<file path="config.mk">
export PLATFORM = asap7
export DESIGN_NAME = alarm_time_controller
export DESIGN_NICKNAME = d
export VERILOG_FILES = /design/src/rtl/alarm_time_controller.sv
export SDC_FILE = /design/constraint.sdc
export NUM_CORES = 1
export LEC_CHECK = 0
export BUFFER_PORTS_ARGS = -buffer_cell BUFx2_ASAP7_75t_R
export CAP_MARGIN = 20
export CORE_UTILIZATION = 42
export CORNER = TC
export CTS_BUF_LIST = BUFx4_ASAP7_75t_R BUFx8_ASAP7_75t_R BUFx16f_ASAP7_75t_R
export CTS_CLUSTER_DIAMETER = 8
export DETAILED_ROUTE_END_ITERATION = 12
export GPL_TIMING_DRIVEN = 0
export PLACE_DENSITY = 0.67
export SYNTH_ARGS = -nofsm -noshare
export SYNTH_HDL_FRONTEND = slang
export SYNTH_SLANG_ARGS = --single-unit
export TNS_END_PERCENT = 10
</file>
<file path="constraint.sdc">
# times in ps, capacitances in fF
create_clock -name Clk -period 370 [get_ports Clk]
set_clock_uncertainty 20 [all_clocks]
set_input_delay 74 -clock Clk [delete_from_list [all_inputs] [get_ports Clk]]
set_output_delay 74 -clock Clk [all_outputs]
set_load 0.5 [all_outputs]
</file>
<file path="src/rtl/alarm_time_controller.sv">
// Clock-digit sequencer: seconds counting, 23:59 rollover and button-driven time setting.
// Optional build macro SET_BLINK_EN adds a per-Tick blink of the selected digit in set mode.
module alarm_time_controller #(
    parameter int SEC_PER_MIN = 60
) (
    input  logic       Clk,
    input  logic       Clr,
    input  logic       Tick,
    input  logic       BtnMode,
    input  logic       BtnInc,
    input  logic [1:0] HT,
    input  logic [3:0] HU,
    input  logic [2:0] MT,
    input  logic [3:0] MU,
    output logic [3:0] Inc,
    output logic [3:0] Ld,
    output logic [2:0] Mode,
    output logic [3:0] Blank
);

    localparam int SCW = (SEC_PER_MIN > 1) ? $clog2(SEC_PER_MIN) : 1;

    typedef enum logic [2:0] {
        RUN    = 3'd0,
        SET_HT = 3'd1,
        SET_HU = 3'd2,
        SET_MT = 3'd3,
        SET_MU = 3'd4
    } mode_e;

    mode_e          mode_q, mode_d;
    logic [SCW-1:0] sc_q, sc_d;
    logic [3:0]     inc_q, inc_d;
    logic [3:0]     ld_q, ld_d;

    always_ff @(posedge Clk or posedge Clr) begin
        if (Clr) begin
            mode_q <= RUN;
            sc_q   <= '0;
            inc_q  <= '0;
            ld_q   <= '0;
        end else begin
            mode_q <= mode_d;
            sc_q   <= sc_d;
            inc_q  <= inc_d;
            ld_q   <= ld_d;
        end
    end

    always_comb begin
        mode_d = mode_q;
        sc_d   = sc_q;
        inc_d  = '0;
        ld_d   = '0;
        unique case (mode_q)
            RUN: begin
                // A mode press takes priority over a coincident Tick
                if (BtnMode) begin
                    mode_d = SET_HT;
                end else if (Tick) begin
                    if (sc_q == SCW'(SEC_PER_MIN - 1)) begin
                        sc_d = '0;
                        if (MU != 4'd9) begin
                            inc_d[0] = 1'b1;
                        end else begin
                            ld_d[0] = 1'b1;
                            if (MT != 3'd5) begin
                                inc_d[1] = 1'b1;
                            end else begin
                                ld_d[1] = 1'b1;
                                if (HT == 2'd2 && HU == 4'd3) begin
                                    ld_d[3:2] = 2'b11;
                                end else if (HU == 4'd9) begin
                                    ld_d[2]  = 1'b1;
                                    inc_d[3] = 1'b1;
                                end else begin
                                    inc_d[2] = 1'b1;
                                end
                            end
                        end
                    end else begin
                        sc_d = sc_q + 1'b1;
                    end
                end
            end
            SET_HT: begin
                if (BtnMode) begin
                    mode_d = SET_HU;
                    // Hours 24..29 are illegal, so pull the units back to zero
                    if (HT == 2'd2 && HU > 4'd3) ld_d[2] = 1'b1;
                end else if (BtnInc) begin
                    if (HT >= 2'd2) ld_d[3] = 1'b1;
                    else            inc_d[3] = 1'b1;
                end
            end
            SET_HU: begin
                if (BtnMode) begin
                    mode_d = SET_MT;
                end else if (BtnInc) begin
                    if (HU >= ((HT == 2'd2) ? 4'd3 : 4'd9)) ld_d[2] = 1'b1;
                    else                                     inc_d[2] = 1'b1;
                end
            end
            SET_MT: begin
                if (BtnMode) begin
                    mode_d = SET_MU;
                end else if (BtnInc) begin
                    if (MT >= 3'd5) ld_d[1] = 1'b1;
                    else            inc_d[1] = 1'b1;
                end
            end
            SET_MU: begin
                if (BtnMode) begin
                    mode_d = RUN;
                    sc_d   = '0;
                end else if (BtnInc) begin
                    if (MU >= 4'd9) ld_d[0] = 1'b1;
                    else            inc_d[0] = 1'b1;
                end
            end
            default: mode_d = RUN;
        endcase
    end

    assign Inc  = inc_q;
    assign Ld   = ld_q;
    assign Mode = mode_q;

`ifdef SET_BLINK_EN
    logic blink_q, blink_d;

    always_ff @(posedge Clk or posedge Clr) begin
        if (Clr) blink_q <= 1'b0;
        else     blink_q <= blink_d;
    end

    always_comb begin
        blink_d = blink_q;
        if (mode_q != RUN && Tick) blink_d = ~blink_q;
        if (mode_d == RUN)         blink_d = 1'b0;
    end

    always_comb begin
        Blank = 4'b0000;
        unique case (mode_q)
            SET_HT:  Blank[3] = blink_q;
            SET_HU:  Blank[2] = blink_q;
            SET_MT:  Blank[1] = blink_q;
            SET_MU:  Blank[0] = blink_q;
            default: Blank = 4'b0000;
        endcase
    end
`else
    assign Blank = 4'b0000;
`endif

endmodule

</file>
==> report_table.html, run 1 <==
<table>
<tr><th>Metric</th><th>Value</th></tr>
<tr><th colspan="2">Outcome</th></tr>
<tr><td>Status</td><td>completed</td></tr>
<tr><th colspan="2">Route</th></tr>
<tr><td>DRC errors left</td><td>0</td></tr>
<tr><td>Total M3 wirelength after detailed routing</td><td>145 um</td></tr>
<tr><td>Via count normalized by instance count</td><td>5.86</td></tr>
<tr><td>Detailed-routing iteration count for the pre-antenna-repair pass</td><td>2</td></tr>
<tr><td>Detailed-route wire length</td><td>318 um</td></tr>
<tr><td>M2 layer wirelength in the final routing</td><td>130 um</td></tr>
<tr><td>Drt wl/cell</td><td>1.41 um</td></tr>
<tr><td>Routed M4 length</td><td>27 um</td></tr>
<tr><td>Antenna Nets Post-Route</td><td>0</td></tr>
<tr><td>Initial drt markers</td><td>20</td></tr>
<tr><td>Routed vias</td><td>1325</td></tr>
<tr><th colspan="2">Finish</th></tr>
<tr><td>Number of non-filler instances in the completed layout</td><td>226</td></tr>
<tr><td>Final nets</td><td>201</td></tr>
<tr><td>Total area of multi-input combinational cells</td><td>8.14 um^2</td></tr>
<tr><td>Commonest non-fill, non-tap cells in the layout</td><td>BUFx2_ASAP7_75t_R, INVx1_ASAP7_75t_R, DFFASRHQNx1_ASAP7_75t_R, TIEHIx1_ASAP7_75t_R, AND2x2_ASAP7_75t_R</td></tr>
<tr><td>Fillcell total</td><td>190</td></tr>
<tr><td>Register area</td><td>6.44 um^2</td></tr>
<tr><td>Syn-to-layout area delta</td><td>27.8%</td></tr>
<tr><td>Most common library cell in the layout ignoring fill and taps</td><td>BUFx2_ASAP7_75t_R</td></tr>
<tr><td>Antenna cells</td><td>0</td></tr>
<tr><td>Fraction of final layout cells with drive strength greater than 1</td><td>34.1%</td></tr>
<tr><th colspan="2">STA</th></tr>
<tr><td>Period utilisation layout</td><td>77.9%</td></tr>
<tr><td>Worst hold slack</td><td>22.6 ps</td></tr>
<tr><td>Final total negative setup slack</td><td>0 ps</td></tr>
<tr><td>Setup Viol. Count Final</td><td>0</td></tr>
<tr><td>Endpoints failing hold</td><td>0</td></tr>
<tr><td>Peak Freq</td><td>3470 MHz</td></tr>
<tr><td>Setup repair after global routing missed its margin</td><td>no</td></tr>
<tr><td>Headroom to the max-slew limit</td><td>55.4%</td></tr>
<tr><td>Slew Viols, Final</td><td>0</td></tr>
<tr><td>Transition at the pin with the smallest max-transition slack</td><td>143 ps</td></tr>
<tr><td>Minimum clock period after layout</td><td>288 ps</td></tr>
<tr><th colspan="2">CTS</th></tr>
<tr><td>Post-CTS Hold Fix Bufs</td><td>0</td></tr>
<tr><td>Clock slew at reported path FFs</td><td>20 ps</td></tr>
<tr><td>Number of buffers on the longest clock path</td><td>2</td></tr>
<tr><td>Setup Fix Bufs, Post-CTS</td><td>0</td></tr>
<tr><td>Clk Latency, worst-skew pair</td><td>50 ps</td></tr>
<tr><td>Root buffer cell</td><td>BUFx4_ASAP7_75t_R</td></tr>
<tr><td>TritonCTS Buffers</td><td>3</td></tr>
<tr><td>Depth of the CTS H-tree</td><td>1</td></tr>
<tr><td>Clock net sink count</td><td>17</td></tr>
<tr><td>Post_cts resized</td><td>0</td></tr>
<tr><td>CTS tree</td><td>built</td></tr>
<tr><th colspan="2">Power</th></tr>
<tr><td>Power, Total</td><td>0.000191 W</td></tr>
<tr><td>PD cells</td><td>9110 mW/mm^2</td></tr>
<tr><td>Cell leakage power</td><td>14.2 nW</td></tr>
<tr><td>Max rail drop VDD</td><td>2.11 mV</td></tr>
<tr><th colspan="2">Placement</th></tr>
<tr><td>Placer's final routability congestion estimate</td><td>0.502</td></tr>
<tr><td>Post-detailed-placement half-perimeter wirelength</td><td>254 um</td></tr>
<tr><td>Total instance count after detailed placement</td><td>222</td></tr>
<tr><td>Port Buffers</td><td>28</td></tr>
<tr><th colspan="2">Yosys</th></tr>
<tr><td>Mapped Cells</td><td>131</td></tr>
<tr><td>Distinct cells, synth</td><td>27</td></tr>
<tr><td>Mapped cell area</td><td>16.4 um^2</td></tr>
<tr><td>Number of warnings issued by yosys</td><td>1</td></tr>
<tr><td>Average instance area after synthesis</td><td>0.126 um^2</td></tr>
<tr><td>Number of synthesized register bits</td><td>17</td></tr>
<tr><td>Share of the yosys chip area belonging to registers</td><td>39.2%</td></tr>
<tr><th colspan="2">Floorplan</th></tr>
<tr><td>Floorplan Core Area</td><td>36.9 um^2</td></tr>
<tr><td>Die extent in y</td><td>8.26 um</td></tr>
<tr><td>Initial standard-cell utilization of the core</td><td>44.6%</td></tr>
<tr><td>Number of placement rows</td><td>22</td></tr>
<tr><td>DIE WIDTH</td><td>8.26 um</td></tr>
<tr><td>Number of primary I/O pins</td><td>33</td></tr>
<tr><td>Area of the die</td><td>68.2 um^2</td></tr>
<tr><th colspan="2">Setup path</th></tr>
<tr><td>CP endpoint kind</td><td>primary output</td></tr>
<tr><td>Setup slack on the worst flop-to-flop path</td><td>93 ps</td></tr>
<tr><td>Required time of the critical path</td><td>276 ps</td></tr>
<tr><td>Critical Path Source Type</td><td>flip-flop</td></tr>
<tr><td>Dominant delay contributor by cell family on the critical path</td><td>buffers and inverters</td></tr>
<tr><td>Cells traversed along the worst timing path</td><td>BUFx2 -&gt; INVx1 -&gt; BUFx2</td></tr>
<tr><td>Critical path buffers and inverters</td><td>3</td></tr>
<tr><td>Largest fanout on the critical path</td><td>10</td></tr>
<tr><td>Critical path start-end classification</td><td>flip-flop to primary output</td></tr>
<tr><td>Critical-path cell with the highest stage delay</td><td>DFFASRHQNx1_ASAP7_75t_R</td></tr>
<tr><td>Worst setup path endpoint</td><td>Mode[2]</td></tr>
<tr><td>Cell count of the worst reg-to-reg path</td><td>4</td></tr>
<tr><td>CP most frequent cell</td><td>BUFx2_ASAP7_75t_R</td></tr>
<tr><td>Worst reg2reg path startpoint</td><td>sc_q[1]$_DFFE_PP0P_</td></tr>
<tr><td>Critical Path Max Stage Delay</td><td>66 ps</td></tr>
<tr><td>Crit path depth</td><td>3</td></tr>
<tr><td>Arrival time of the worst setup path</td><td>194 ps</td></tr>
<tr><td>Worst setup path startpoint</td><td>Mode[2]$_DFFE_PP0P_</td></tr>
<tr><td>RR Endpoint</td><td>Inc[0]$_DFF_PP0_</td></tr>
<tr><th colspan="2">Global route</th></tr>
<tr><td>Global-route wire length before repair</td><td>522 um</td></tr>
<tr><td>Grt ovf</td><td>0</td></tr>
<tr><td>Maximum number of pins on one net before global-route repair</td><td>18</td></tr>
<tr><td>Global-route usage over all layers</td><td>6.01%</td></tr>
<tr><td>Vias in the first global route</td><td>1252</td></tr>
<tr><th colspan="2">Min path</th></tr>
<tr><td>Worst min-delay path class</td><td>primary input to flip-flop</td></tr>
<tr><td>Cell depth of the worst hold path</td><td>2</td></tr>
<tr><th colspan="2">Job</th></tr>
<tr><td>Number of max-cap violations</td><td>0</td></tr>
</table>
[per-stage QoR]
stage	setup slack [ps]	area, um^2	util, %
after detailed placement	79.2	20.6	55.8
after global placement	81.3	20.6	55.8
after global routing	74.5	21.0	57.0
after CTS	79.9	21.0	57.0
final	81.6	21.0	57.0
after floorplan	102	17.3	-
[worst min-delay path by stage]
| stage | slack, ps | end | from |
|---|---|---|---|
| floorplan | 50 | Inc[0]$_DFF_PP0_ | BtnMode |
| global placement | 64 | sc_q[3]$_DFFE_PP0P_ | sc_q[3]$_DFFE_PP0P_ |
| detailed placement | 64 | sc_q[3]$_DFFE_PP0P_ | sc_q[3]$_DFFE_PP0P_ |
| CTS | 23 | Inc[0]$_DFF_PP0_ | BtnMode |
| global route | 22 | Inc[0]$_DFF_PP0_ | BtnMode |
| finish | 23 | Inc[0]$_DFF_PP0_ | BtnMode |
[power by group]
part	leakage, nW	switching (W)	internal (W)
Sequential	2.59	0.0000121	0.0000567
Clock	0.477	0.0000163	0.0000194
Combinational	11.1	0.0000452	0.0000416
[cells by family after synthesis]
group           synth area share (%)
compound gates                  16.5
xor+xnor                        1.95
buf+inv                         10.8
flops                           39.2
other cells                    0.532
simple gates                    31.0
[area by class of cell]
cell class | count | share of cell area, %
tie | 21 | 4.37
tap | 44 | 6.11
multi-input combinational | 77 | 38.7
clock buffer | 4 | 1.94
sequential | 17 | 30.7
buffer | 7 | 2.43
timing repair buffer | 28 | 9.72
inverter | 28 | 6.04
[routing by layer]
layer | vias up | global-route usage [%] | share of wire [%]
M6 | 0 | 0 | 0
M2 | 717 | 13.0 | 41
M5 | 0 | 3.29 | 4.4
M7 | - | 0 | 0
M3 | 59 | 11.1 | 46
M1 | 534 | - | -
M4 | 15 | 2.21 | 8.5
[registers in the layout, summed over array words and instances, names as in the netlist]
signal,cells
Mode,3
Inc,4
sc_q,6
Ld,4
[synth_stat cells]
cell type / number / area [um^2]
AO221x1_ASAP7_75t_R: 1 / 0.146
AO21x1_ASAP7_75t_R: 7 / 0.612
OAI21x1_ASAP7_75t_R: 2 / 0.233
AND3x1_ASAP7_75t_R: 5 / 0.437
INVx2_ASAP7_75t_R: 3 / 0.175
OR3x1_ASAP7_75t_R: 7 / 0.612
AND2x2_ASAP7_75t_R: 8 / 0.700
DFFASRHQNx1_ASAP7_75t_R: 17 / 6.44
NAND2x1_ASAP7_75t_R: 4 / 0.350
AND4x1_ASAP7_75t_R: 6 / 0.612
OR4x1_ASAP7_75t_R: 3 / 0.306
TIEHIx1_ASAP7_75t_R: 1 / 0.0437
AND5x2_ASAP7_75t_R: 1 / 0.292
OA21x2_ASAP7_75t_R: 4 / 0.408
INVx1_ASAP7_75t_R: 25 / 1.09
NOR2x1_ASAP7_75t_R: 4 / 0.350
AOI211x1_ASAP7_75t_R: 1 / 0.175
AND5x1_ASAP7_75t_R: 6 / 0.700
OA22x2_ASAP7_75t_R: 1 / 0.146
NAND3x1_ASAP7_75t_R: 1 / 0.160
AO22x1_ASAP7_75t_R: 4 / 0.525
XNOR2x2_ASAP7_75t_R: 2 / 0.321
OR5x1_ASAP7_75t_R: 2 / 0.233
OR2x2_ASAP7_75t_R: 4 / 0.350
TIELOx1_ASAP7_75t_R: 1 / 0.0437
BUFx2_ASAP7_75t_R: 7 / 0.510
AO32x1_ASAP7_75t_R: 4 / 0.467
(Power assumes the default switching activity.)
==> inputs of run 2 (changes only) <==
--- a/config.mk
+++ b/config.mk
@@ -5,6 +5,7 @@
 export SDC_FILE = /design/constraint.sdc
 export NUM_CORES = 1
 export LEC_CHECK = 0
+export ABC_AREA = 1
 export BUFFER_PORTS_ARGS = -buffer_cell BUFx2_ASAP7_75t_R
 export CAP_MARGIN = 20
 export CORE_UTILIZATION = 42
@@ -13,7 +14,7 @@
 export CTS_CLUSTER_DIAMETER = 8
 export DETAILED_ROUTE_END_ITERATION = 12
 export GPL_TIMING_DRIVEN = 0
-export PLACE_DENSITY = 0.67
+export PLACE_DENSITY = 0.66
 export SYNTH_ARGS = -nofsm -noshare
 export SYNTH_HDL_FRONTEND = slang
 export SYNTH_SLANG_ARGS = --single-unit
==> constraint.sdc (replaced) <==
# times in ps, capacitances in fF
create_clock -name Clk -period 280 [get_ports Clk]
set_clock_uncertainty 20 [all_clocks]
set_input_delay 56 -clock Clk [delete_from_list [all_inputs] [get_ports Clk]]
set_output_delay 56 -clock Clk [all_outputs]
set_load 0.5 [all_outputs]
==> report_table.html, run 2 <==
<table>
<tr><th>Metric</th><th>Value</th></tr>
<tr><th colspan="2">Power</th></tr>
<tr><td>PD cells</td><td>13300 mW/mm^2 (was 9110 mW/mm^2)</td></tr>
<tr><td>Net Sw Power</td><td>0.000129 W (was 0.0000736 W)</td></tr>
<tr><td>Max rail drop VDD</td><td>3.84 mV (was 2.11 mV)</td></tr>
<tr><td>Power, Total</td><td>0.000298 W (was 0.000191 W)</td></tr>
<tr><td>Clock power share</td><td>14.5% (was 18.7%)</td></tr>
<tr><td>Pint</td><td>0.000168 W (was 0.000118 W)</td></tr>
<tr><td>Sequential Power Share</td><td>34.1% (was 35.9%)</td></tr>
<tr><td>Cell leakage power</td><td>16.0 nW (was 14.2 nW)</td></tr>
<tr><td>Switching share of power</td><td>43.5% (was 38.5%)</td></tr>
<tr><td>Logic pwr share</td><td>51.4% (was 45.4%)</td></tr>
<tr><th colspan="2">Setup path</th></tr>
<tr><td>Cell count of the worst reg-to-reg path</td><td>7 (was 4)</td></tr>
<tr><td>Critical Path Max Stage Delay</td><td>87 ps (was 66 ps)</td></tr>
<tr><td>Cells traversed along the worst timing path</td><td>INVx1 -&gt; BUFx2 (was BUFx2 -&gt; INVx1 -&gt; BUFx2)</td></tr>
<tr><td>CP endpoint kind</td><td>primary output (unchanged)</td></tr>
<tr><td>Critical path start-end classification</td><td>flip-flop to primary output (unchanged)</td></tr>
<tr><td>Required time of the critical path</td><td>204 ps (was 276 ps)</td></tr>
<tr><td>Largest fanout on the critical path</td><td>6 (was 10)</td></tr>
<tr><td>Critical path buffers and inverters</td><td>2 (was 3)</td></tr>
<tr><td>Critical-path cell with the highest stage delay</td><td>DFFASRHQNx1_ASAP7_75t_R (unchanged)</td></tr>
<tr><td>Dominant delay contributor by cell family on the critical path</td><td>flip-flops (was buffers and inverters)</td></tr>
<tr><td>Critical Path Source Type</td><td>flip-flop (unchanged)</td></tr>
<tr><td>Arrival time of the worst setup path</td><td>190 ps (was 194 ps)</td></tr>
<tr><td>Crit path depth</td><td>2 (was 3)</td></tr>
<tr><th colspan="2">Yosys</th></tr>
<tr><td>Mapped Cells</td><td>141 (was 131)</td></tr>
<tr><td>Synthesized-area fraction occupied by ao, oa, aoi and oai cells</td><td>17.3% (was 16.5%)</td></tr>
<tr><td>Post-synthesis share of cell area spent on and, or, nand and nor gates</td><td>33.5% (was 31.0%)</td></tr>
<tr><td>Proportion of register bits with asynchronous set or reset after synthesis</td><td>100% (unchanged)</td></tr>
<tr><td>Number of warnings issued by yosys</td><td>1 (unchanged)</td></tr>
<tr><td>Adder-cell area share of the yosys netlist</td><td>0% (unchanged)</td></tr>
<tr><td>Average instance area after synthesis</td><td>0.127 um^2 (was 0.126 um^2)</td></tr>
<tr><td>Share of the synthesized netlist area taken by xor and xnor gates</td><td>1.80% (was 1.95%)</td></tr>
<tr><td>Synth Flop Type</td><td>DFFASRHQNx1_ASAP7_75t_R (unchanged)</td></tr>
<tr><td>Number of synthesized register bits</td><td>17 (unchanged)</td></tr>
<tr><td>Share of the yosys chip area belonging to registers</td><td>36.1% (was 39.2%)</td></tr>
<tr><td>Share of Yosys cell area claimed by the top area cell type</td><td>36.1% (was 39.2%)</td></tr>
<tr><td>Most common library cells after synthesis</td><td>INVx1_ASAP7_75t_R, DFFASRHQNx1_ASAP7_75t_R, AND2x2_ASAP7_75t_R, OAI21x1_ASAP7_75t_R, NAND2x1_ASAP7_75t_R (was INVx1_ASAP7_75t_R, DFFASRHQNx1_ASAP7_75t_R, AND2x2_ASAP7_75t_R)</td></tr>
<tr><td>Cell types with the largest area share after synthesis</td><td>DFFASRHQNx1_ASAP7_75t_R, INVx1_ASAP7_75t_R, OAI21x1_ASAP7_75t_R (was DFFASRHQNx1_ASAP7_75t_R, INVx1_ASAP7_75t_R, AND2x2_ASAP7_75t_R)</td></tr>
<tr><td>Mapped cell area</td><td>17.8 um^2 (was 16.4 um^2)</td></tr>
<tr><td>Largest family of logic cells by synthesized area</td><td>simple AND/OR/NAND/NOR gates (unchanged)</td></tr>
<tr><td>Distinct cells, synth</td><td>25 (was 27)</td></tr>
<tr><td>Cell taking the most area after synthesis</td><td>DFFASRHQNx1_ASAP7_75t_R (unchanged)</td></tr>
<tr><td>Count leader, synth</td><td>INVx1_ASAP7_75t_R (unchanged)</td></tr>
<tr><th colspan="2">Finish</th></tr>
<tr><td>Commonest non-fill, non-tap cells in the layout</td><td>BUFx2_ASAP7_75t_R, INVx1_ASAP7_75t_R, DFFASRHQNx1_ASAP7_75t_R, TIEHIx1_ASAP7_75t_R, AND2x2_ASAP7_75t_R (unchanged)</td></tr>
<tr><td>Fillcell total</td><td>229 (was 190)</td></tr>
<tr><td>Register area</td><td>6.44 um^2 (unchanged)</td></tr>
<tr><td>Fraction of final layout cells with drive strength greater than 1</td><td>34.9% (was 34.1%)</td></tr>
<tr><td>Final nets</td><td>211 (was 201)</td></tr>
<tr><td>Syn-to-layout area delta</td><td>25.7% (was 27.8%)</td></tr>
<tr><td>Max FFs per register</td><td>6 (unchanged)</td></tr>
<tr><td>Top register by number of flip-flops</td><td>sc_q (unchanged)</td></tr>
<tr><td>Total area of multi-input combinational cells</td><td>9.39 um^2 (was 8.14 um^2)</td></tr>
<tr><td>Most common library cell in the layout ignoring fill and taps</td><td>BUFx2_ASAP7_75t_R (unchanged)</td></tr>
<tr><td>Antenna cells</td><td>0 (unchanged)</td></tr>
<tr><th colspan="2">Route</th></tr>
<tr><td>Via count normalized by instance count</td><td>5.02 (was 5.86)</td></tr>
<tr><td>Detailed-route wire length</td><td>287 um (was 318 um)</td></tr>
<tr><td>Drt wl/cell</td><td>1.21 um (was 1.41 um)</td></tr>
<tr><td>Routed M4 length</td><td>24 um (was 27 um)</td></tr>
<tr><td>Antenna Nets Post-Route</td><td>0 (unchanged)</td></tr>
<tr><td>Initial drt markers</td><td>15 (was 20)</td></tr>
<tr><td>M2 layer wirelength in the final routing</td><td>106 um (was 130 um)</td></tr>
<tr><td>Detailed-routing iteration count for the pre-antenna-repair pass</td><td>2 (unchanged)</td></tr>
<tr><td>DRC errors left</td><td>0 (unchanged)</td></tr>
<tr><td>Routed vias</td><td>1195 (was 1325)</td></tr>
<tr><td>Total M3 wirelength after detailed routing</td><td>136 um (was 145 um)</td></tr>
<tr><th colspan="2">STA</th></tr>
<tr><td>Peak Freq</td><td>3760 MHz</td></tr>
<tr><td>Headroom to the max-slew limit</td><td>56.2% (was 55.4%)</td></tr>
<tr><td>Period utilisation layout</td><td>94.9%</td></tr>
<tr><td>Setup Viol. Count Final</td><td>0 (unchanged)</td></tr>
<tr><td>Final total negative setup slack</td><td>0 ps (unchanged)</td></tr>
<tr><td>Setup repair after global routing missed its margin</td><td>no (unchanged)</td></tr>
<tr><td>Endpoints failing hold</td><td>0 (unchanged)</td></tr>
<tr><td>Minimum clock period after layout</td><td>266 ps</td></tr>
<tr><td>Slew Viols, Final</td><td>0 (unchanged)</td></tr>
<tr><td>Transition at the pin with the smallest max-transition slack</td><td>140 ps (was 143 ps)</td></tr>
<tr><th colspan="2">CTS</th></tr>
<tr><td>Clk Latency, worst-skew pair</td><td>51 ps (was 50 ps)</td></tr>
<tr><td>CTS tree</td><td>built (unchanged)</td></tr>
<tr><td>Post-CTS Hold Fix Bufs</td><td>0 (unchanged)</td></tr>
<tr><td>Post_cts resized</td><td>0 (unchanged)</td></tr>
<tr><td>Number of buffers on the longest clock path</td><td>2 (unchanged)</td></tr>
<tr><td>Clock slew at reported path FFs</td><td>21 ps (was 20 ps)</td></tr>
<tr><td>Depth of the CTS H-tree</td><td>1 (unchanged)</td></tr>
<tr><td>Root buffer cell</td><td>BUFx4_ASAP7_75t_R (unchanged)</td></tr>
<tr><td>TritonCTS Buffers</td><td>3 (unchanged)</td></tr>
<tr><td>Setup Fix Bufs, Post-CTS</td><td>0 (unchanged)</td></tr>
<tr><td>Clock net sink count</td><td>17 (unchanged)</td></tr>
<tr><th colspan="2">Floorplan</th></tr>
<tr><td>Die extent in y</td><td>8.52 um (was 8.26 um)</td></tr>
<tr><td>Number of placement rows</td><td>23 (was 22)</td></tr>
<tr><td>Floorplan Core Area</td><td>40.2 um^2 (was 36.9 um^2)</td></tr>
<tr><td>DIE WIDTH</td><td>8.52 um (was 8.26 um)</td></tr>
<tr><td>Number of primary I/O pins</td><td>33 (unchanged)</td></tr>
<tr><td>Area of the die</td><td>72.6 um^2 (was 68.2 um^2)</td></tr>
<tr><td>Initial standard-cell utilization of the core</td><td>44.3% (was 44.6%)</td></tr>
<tr><th colspan="2">Placement</th></tr>
<tr><td>Port Buffers</td><td>28 (unchanged)</td></tr>
<tr><td>Post-detailed-placement half-perimeter wirelength</td><td>259 um (was 254 um)</td></tr>
<tr><td>Placer's final routability congestion estimate</td><td>0.476 (was 0.502)</td></tr>
<tr><th colspan="2">Outcome</th></tr>
<tr><td>Status</td><td>completed (unchanged)</td></tr>
<tr><th colspan="2">Global route</th></tr>
<tr><td>Maximum number of pins on one net before global-route repair</td><td>18 (unchanged)</td></tr>
<tr><td>Global-route usage over all layers</td><td>5.49% (was 6.01%)</td></tr>
<tr><td>Vias in the first global route</td><td>1235 (was 1252)</td></tr>
<tr><td>Global-route wire length before repair</td><td>491 um (was 522 um)</td></tr>
<tr><td>Grt ovf</td><td>0 (unchanged)</td></tr>
<tr><th colspan="2">Min path</th></tr>
<tr><td>Cell depth of the worst hold path</td><td>3 (was 2)</td></tr>
<tr><td>Worst min-delay path class</td><td>primary input to flip-flop (unchanged)</td></tr>
<tr><th colspan="2">Job</th></tr>
<tr><td>Number of max-cap violations</td><td>0 (unchanged)</td></tr>
</table>
[run 2: cell count changes after synthesis, moves of 5 or more]
cell | previous run | this run
AND4x1_ASAP7_75t_R | 6 | 0
AND5x1_ASAP7_75t_R | 6 | 0
AOI21x1_ASAP7_75t_R | 0 | 6
INVx1_ASAP7_75t_R | 25 | 31
NAND2x1_ASAP7_75t_R | 4 | 10
NAND2x2_ASAP7_75t_R | 0 | 5
OAI21x1_ASAP7_75t_R | 2 | 11
[run 2: layer usage]
metal / track usage (%) / up-vias / share of wire, %
M1: - / 510 / -
M2: 11.0 / 627 / 37
M3: 10.8 / 39 / 47
M4: 2.38 / 19 / 8.4
M5: 2.81 / 0 / 6.6
M6: 0 / 0 / 0
M7: 0 / - / 0
[run 2: cells by family (layout without fill, tap and decap cells)]
kind of cell | after synthesis | count (layout)
other | 2 | 21
flip-flops | 17 | 17
AND/OR/NAND/NOR | 55 | 55
AO/OA/AOI/OAI | 27 | 27
buffers and inverters | 38 | 70
XOR/XNOR | 2 | 2
[run 2: final cells by class]
cell class | instances | share of cell area, %
Tap cell | 46 | 5.98
Sequential cell | 17 | 28.7
Tie cell | 21 | 4.10
Buffer | 5 | 1.95
Clock inverter | 1 | 0.260
Multi-Input combinational cell | 84 | 41.9
Clock buffer | 3 | 1.37
Inverter | 33 | 6.63
Timing Repair Buffer | 28 | 9.10
[run 2: worst reg2reg max path, stage delays in order, from the launching register on]
cell and delay [ps]:
DFFASRHQNx1_ASAP7_75t_R 87, NAND2x2_ASAP7_75t_R 34, NOR2x2_ASAP7_75t_R 26, NAND2x2_ASAP7_75t_R 20, NAND2x2_ASAP7_75t_R 18, INVx3_ASAP7_75t_R 16
AOI21x1_ASAP7_75t_R 15, NOR2x2_ASAP7_75t_R 12
[run 2: stage by stage]
stage               worst slack, ps  hold slack, ps  std cells  instance area [um^2]  utilization (%)
floorplan                      30.4            36.2        160                  18.7                -
global placement               19.3            38.1        234                  22.1             54.8
detailed placement             17.8            39.2        234                  22.1             54.8
CTS                            13.0            10.6        238                  22.4             55.7
global route                   4.73            10.7        238                  22.4             55.7
finish                         14.2            10.7        238                  22.4             55.7
[run 2: power by group through the flow]
stage	clock, W	sequential [W]	combinational, W
floorplan	0	0.000102	0.000128
detailed placement	0	0.000104	0.000154
global route	0.0000462	0.000103	0.000162
global placement	0	0.000103	0.000152
finish	0.0000432	0.000102	0.000153
CTS	0.0000442	0.000102	0.000155
[run 2: path summary, 6_finish.rpt]
kind	end	start	slack, ps
min	Inc[3]$_DFF_PP0_	HT[1]	11
max in group asynchronous	Mode[1]$_DFFE_PP0P_	Clr	198
min reg2reg	sc_q[1]$_DFFE_PP0P_	sc_q[1]$_DFFE_PP0P_	38
min in group asynchronous	Ld[1]$_DFF_PP0_	Clr	15
max reg2reg	sc_q[3]$_DFFE_PP0P_	Mode[0]$_DFFE_PP0P_	15
max	Mode[0]	Mode[0]$_DFFE_PP0P_	14
==> inputs of run 3 (changes only) <==
--- a/config.mk
+++ b/config.mk
@@ -6,8 +6,9 @@
 export NUM_CORES = 1
 export LEC_CHECK = 0
 export ABC_AREA = 1
-export BUFFER_PORTS_ARGS = -buffer_cell BUFx2_ASAP7_75t_R
+export BUFFER_PORTS_ARGS = -buffer_cell BUFx3_ASAP7_75t_R
 export CAP_MARGIN = 20
+export CORE_MARGIN = 1
 export CORE_UTILIZATION = 42
 export CORNER = TC
 export CTS_BUF_LIST = BUFx4_ASAP7_75t_R BUFx8_ASAP7_75t_R BUFx16f_ASAP7_75t_R
==> constraint.sdc (replaced) <==
# times in ps, capacitances in fF
create_clock -name Clk -period 250 [get_ports Clk]
set_clock_uncertainty 20 [all_clocks]
set_input_delay 50 -clock Clk [delete_from_list [all_inputs] [get_ports Clk]]
set_output_delay 50 -clock Clk [all_outputs]
set_load 0.5 [all_outputs]
==> report_table.html, run 3 (synthesis results as in run 2) <==
<table>
<tr><th>Metric</th><th>Value</th></tr>
<tr><th colspan="2">Floorplan</th></tr>
<tr><td>DIE WIDTH</td><td>8.52 um (unchanged)</td></tr>
<tr><td>Number of placement rows</td><td>23 (unchanged)</td></tr>
<tr><td>Initial standard-cell utilization of the core</td><td>44.3% (unchanged)</td></tr>
<tr><td>Number of primary I/O pins</td><td>33 (unchanged)</td></tr>
<tr><td>Area of the die</td><td>72.6 um^2 (unchanged)</td></tr>
<tr><td>Die extent in y</td><td>8.52 um (unchanged)</td></tr>
<tr><td>Floorplan Core Area</td><td>40.2 um^2 (unchanged)</td></tr>
<tr><th colspan="2">Global route</th></tr>
<tr><td>Maximum number of pins on one net before global-route repair</td><td>18 (unchanged)</td></tr>
<tr><td>Global-route usage over all layers</td><td>5.55% (was 5.49%)</td></tr>
<tr><td>Global-route wire length before repair</td><td>501 um (was 491 um)</td></tr>
<tr><td>Grt ovf</td><td>0 (unchanged)</td></tr>
<tr><td>Vias in the first global route</td><td>1265 (was 1235)</td></tr>
<tr><th colspan="2">Setup path</th></tr>
<tr><td>Dominant delay contributor by cell family on the critical path</td><td>simple AND/OR/NAND/NOR gates (was flip-flops)</td></tr>
<tr><td>Cells traversed along the worst timing path</td><td>NAND2x2 -&gt; NOR2x2 -&gt; NAND2x2 -&gt; NAND2x2 -&gt; INVx3 -&gt; AOI21x1 -&gt; NOR2x2 (was INVx1 -&gt; BUFx2)</td></tr>
<tr><td>CP most frequent cell</td><td>NAND2x2_ASAP7_75t_R</td></tr>
<tr><td>Critical path buffers and inverters</td><td>1 (was 2)</td></tr>
<tr><td>CP endpoint kind</td><td>flip-flop (was primary output)</td></tr>
<tr><td>Critical Path Max Stage Delay</td><td>74 ps (was 87 ps)</td></tr>
<tr><td>Required time of the critical path</td><td>264 ps (was 204 ps)</td></tr>
<tr><td>Critical-path cell with the highest stage delay</td><td>DFFASRHQNx1_ASAP7_75t_R (unchanged)</td></tr>
<tr><td>Arrival time of the worst setup path</td><td>258 ps (was 190 ps)</td></tr>
<tr><td>Critical path start-end classification</td><td>flip-flop to flip-flop (was flip-flop to primary output)</td></tr>
<tr><td>Critical Path Source Type</td><td>flip-flop (unchanged)</td></tr>
<tr><td>Largest fanout on the critical path</td><td>4 (was 6)</td></tr>
<tr><th colspan="2">STA</th></tr>
<tr><td>Slew Viols, Final</td><td>0 (unchanged)</td></tr>
<tr><td>Setup Viol. Count Final</td><td>0 (unchanged)</td></tr>
<tr><td>Final total negative setup slack</td><td>0 ps (unchanged)</td></tr>
<tr><td>Slack of the critical path</td><td>5.22 ps (was 14.2 ps)</td></tr>
<tr><td>Setup repair after global routing missed its margin</td><td>yes (was no)</td></tr>
<tr><td>Headroom to the max-slew limit</td><td>54.8% (was 56.2%)</td></tr>
<tr><td>Minimum clock period after layout</td><td>245 ps</td></tr>
<tr><td>Period utilisation layout</td><td>97.9%</td></tr>
<tr><td>Peak Freq</td><td>4090 MHz</td></tr>
<tr><td>Transition at the pin with the smallest max-transition slack</td><td>145 ps (was 140 ps)</td></tr>
<tr><td>Endpoints failing hold</td><td>0 (unchanged)</td></tr>
<tr><th colspan="2">Power</th></tr>
<tr><td>Switching share of power</td><td>41.2% (was 43.5%)</td></tr>
<tr><td>Cell leakage power</td><td>18.3 nW (was 16.0 nW)</td></tr>
<tr><td>Net Sw Power</td><td>0.000150 W (was 0.000129 W)</td></tr>
<tr><td>Logic pwr share</td><td>54.7% (was 51.4%)</td></tr>
<tr><td>Sequential Power Share</td><td>30.7% (was 34.1%)</td></tr>
<tr><td>PD cells</td><td>15400 mW/mm^2 (was 13300 mW/mm^2)</td></tr>
<tr><td>Pint</td><td>0.000214 W (was 0.000168 W)</td></tr>
<tr><td>Clock power share</td><td>14.6% (was 14.5%)</td></tr>
<tr><td>Max rail drop VDD</td><td>4.64 mV (was 3.84 mV)</td></tr>
<tr><th colspan="2">Route</th></tr>
<tr><td>M2 layer wirelength in the final routing</td><td>105 um (was 106 um)</td></tr>
<tr><td>Antenna Nets Post-Route</td><td>0 (unchanged)</td></tr>
<tr><td>Initial drt markers</td><td>19 (was 15)</td></tr>
<tr><td>Detailed-routing iteration count for the pre-antenna-repair pass</td><td>2 (unchanged)</td></tr>
<tr><td>DRC errors left</td><td>0 (unchanged)</td></tr>
<tr><td>Via count normalized by instance count</td><td>5.02 (about the same)</td></tr>
<tr><td>Drt wl/cell</td><td>1.17 um (was 1.21 um)</td></tr>
<tr><td>Routed vias</td><td>1231 (was 1195)</td></tr>
<tr><td>Total M3 wirelength after detailed routing</td><td>140 um (was 136 um)</td></tr>
<tr><td>Detailed-route wire length</td><td>287 um (unchanged)</td></tr>
<tr><td>Routed M4 length</td><td>23 um (was 24 um)</td></tr>
<tr><th colspan="2">CTS</th></tr>
<tr><td>Clock net sink count</td><td>17 (unchanged)</td></tr>
<tr><td>Clock slew at reported path FFs</td><td>19 ps (was 21 ps)</td></tr>
<tr><td>Depth of the CTS H-tree</td><td>1 (unchanged)</td></tr>
<tr><td>TritonCTS Buffers</td><td>3 (unchanged)</td></tr>
<tr><td>Root buffer cell</td><td>BUFx4_ASAP7_75t_R (unchanged)</td></tr>
<tr><td>CTS tree</td><td>built (unchanged)</td></tr>
<tr><td>Clk Latency, worst-skew pair</td><td>50 ps (was 51 ps)</td></tr>
<tr><td>Number of buffers on the longest clock path</td><td>2 (unchanged)</td></tr>
<tr><th colspan="2">Placement</th></tr>
<tr><td>Minimum setup slack after placement</td><td>-12.6 ps (was 17.8 ps)</td></tr>
<tr><td>Post-detailed-placement half-perimeter wirelength</td><td>252 um (was 259 um)</td></tr>
<tr><td>Total instance count after detailed placement</td><td>234 (unchanged)</td></tr>
<tr><td>Port Buffers</td><td>28 (unchanged)</td></tr>
<tr><td>Placer's final routability congestion estimate</td><td>0.474 (was 0.476)</td></tr>
<tr><th colspan="2">Finish</th></tr>
<tr><td>Fraction of final layout cells with drive strength greater than 1</td><td>37.7% (was 34.9%)</td></tr>
<tr><td>Commonest non-fill, non-tap cells in the layout</td><td>BUFx3_ASAP7_75t_R, INVx1_ASAP7_75t_R, DFFASRHQNx1_ASAP7_75t_R, TIEHIx1_ASAP7_75t_R, AND2x2_ASAP7_75t_R (was BUFx2_ASAP7_75t_R, INVx1_ASAP7_75t_R, DFFASRHQNx1_ASAP7_75t_R, TIEHIx1_ASAP7_75t_R, AND2x2_ASAP7_75t_R)</td></tr>
<tr><td>Syn-to-layout area delta</td><td>31.9% (was 25.7%)</td></tr>
<tr><td>Number of non-filler instances in the completed layout</td><td>245 (was 238)</td></tr>
<tr><td>Most common library cell in the layout ignoring fill and taps</td><td>BUFx3_ASAP7_75t_R (was BUFx2_ASAP7_75t_R)</td></tr>
<tr><td>Top register by number of flip-flops</td><td>sc_q (unchanged)</td></tr>
<tr><td>Max FFs per register</td><td>6 (unchanged)</td></tr>
<tr><td>Utilization after layout</td><td>58.5% (was 55.7%)</td></tr>
<tr><td>Antenna cells</td><td>0 (unchanged)</td></tr>
<tr><td>Final nets</td><td>218 (was 211)</td></tr>
<tr><th colspan="2">Outcome</th></tr>
<tr><td>Status</td><td>completed (unchanged)</td></tr>
<tr><th colspan="2">Job</th></tr>
<tr><td>Number of max-cap violations</td><td>0 (unchanged)</td></tr>
<tr><th colspan="2">Min path</th></tr>
<tr><td>Worst min-delay path class</td><td>primary input to flip-flop (unchanged)</td></tr>
</table>
==> run 3: cell types whose count changed in the layout (fill, tap and decap cells not counted), sizes merged <==
cell,change
BUF,+8
INV,-1
==> run 3: power by group through the flow <==
stage	registers (W)	clock network, W	logic (W)
after global placement	0.000116	0	0.000176
final	0.000111	0.0000530	0.000199
after floorplan	0.000114	0	0.000144
after CTS	0.000110	0.0000547	0.000190
after detailed placement	0.000116	0	0.000178
after global routing	0.000113	0.0000570	0.000210
==> run 3: path summary, 6_finish.rpt <==
check                                    startpoint             endpoint  slack [ps]  cells past startpoint
worst max-delay path            Mode[0]$_DFFE_PP0P_  sc_q[3]$_DFFE_PP0P_           5                      7
worst min-delay path                          HT[1]     Inc[3]$_DFF_PP0_           4                      3
worst max register to register  Mode[0]$_DFFE_PP0P_  sc_q[3]$_DFFE_PP0P_           5                      7
worst min register to register  sc_q[1]$_DFFE_PP0P_  sc_q[1]$_DFFE_PP0P_          42                      1
max in group asynchronous                       Clr  Mode[0]$_DFFE_PP0P_         173                      2
min in group asynchronous                       Clr     Inc[1]$_DFF_PP0_          10                      2
==> run 3: area by class of cell <==
class,instances,area [um^2]
Fill cell,229,16.7
Multi-Input combinational cell,84,9.45
Sequential cell,17,6.44
Timing Repair Buffer,35,3.06
Inverter,33,1.49
Tap cell,46,1.34
Tie cell,21,0.919
Buffer,5,0.437
Clock buffer,4,0.408
==> run 3: timing repair <==
| action | 4_1_cts | 5_1_grt |
|---|---|---|
| gates resized for setup | 0 | 1 |
| setup endpoints to repair | 8 | 4 |
| setup buffers | 2 | 5 |
| hold buffers | 0 | 0 |
| pin swaps | 0 | 5 |
==> run 3: layer usage <==
metal | up-vias | global-route usage (%) | part of all wire [%]
M1 | 524 | - | -
M2 | 640 | 11.6 | 37
M3 | 48 | 10.8 | 49
M4 | 19 | 2.03 | 8.0
M5 | 0 | 2.81 | 6.3
M6 | 0 | 0 | 0
M7 | - | 0 | 0
==> run 3: metrics by stage <==
step	hold WS (ps)	instance area, um^2	power, W
finish	3.55	23.5	0.000363
CTS	2.43	23.1	0.000354
global placement	38.1	22.5	0.000292
global route	3.91	23.5	0.000380
floorplan	36.2	18.7	0.000258
detailed placement	39.3	22.5	0.000293
==> run 3: worst register-to-register path: stages (launching register included) <==
cell,delay (ps)
DFFASRHQNx1_ASAP7_75t_R,74
NAND2x2_ASAP7_75t_R,31
NOR2x2_ASAP7_75t_R,24
NAND2x2_ASAP7_75t_R,21
NAND2x2_ASAP7_75t_R,15
INVx3_ASAP7_75t_R,16
AOI21x1_ASAP7_75t_R,15
NOR2x2_ASAP7_75t_R,12
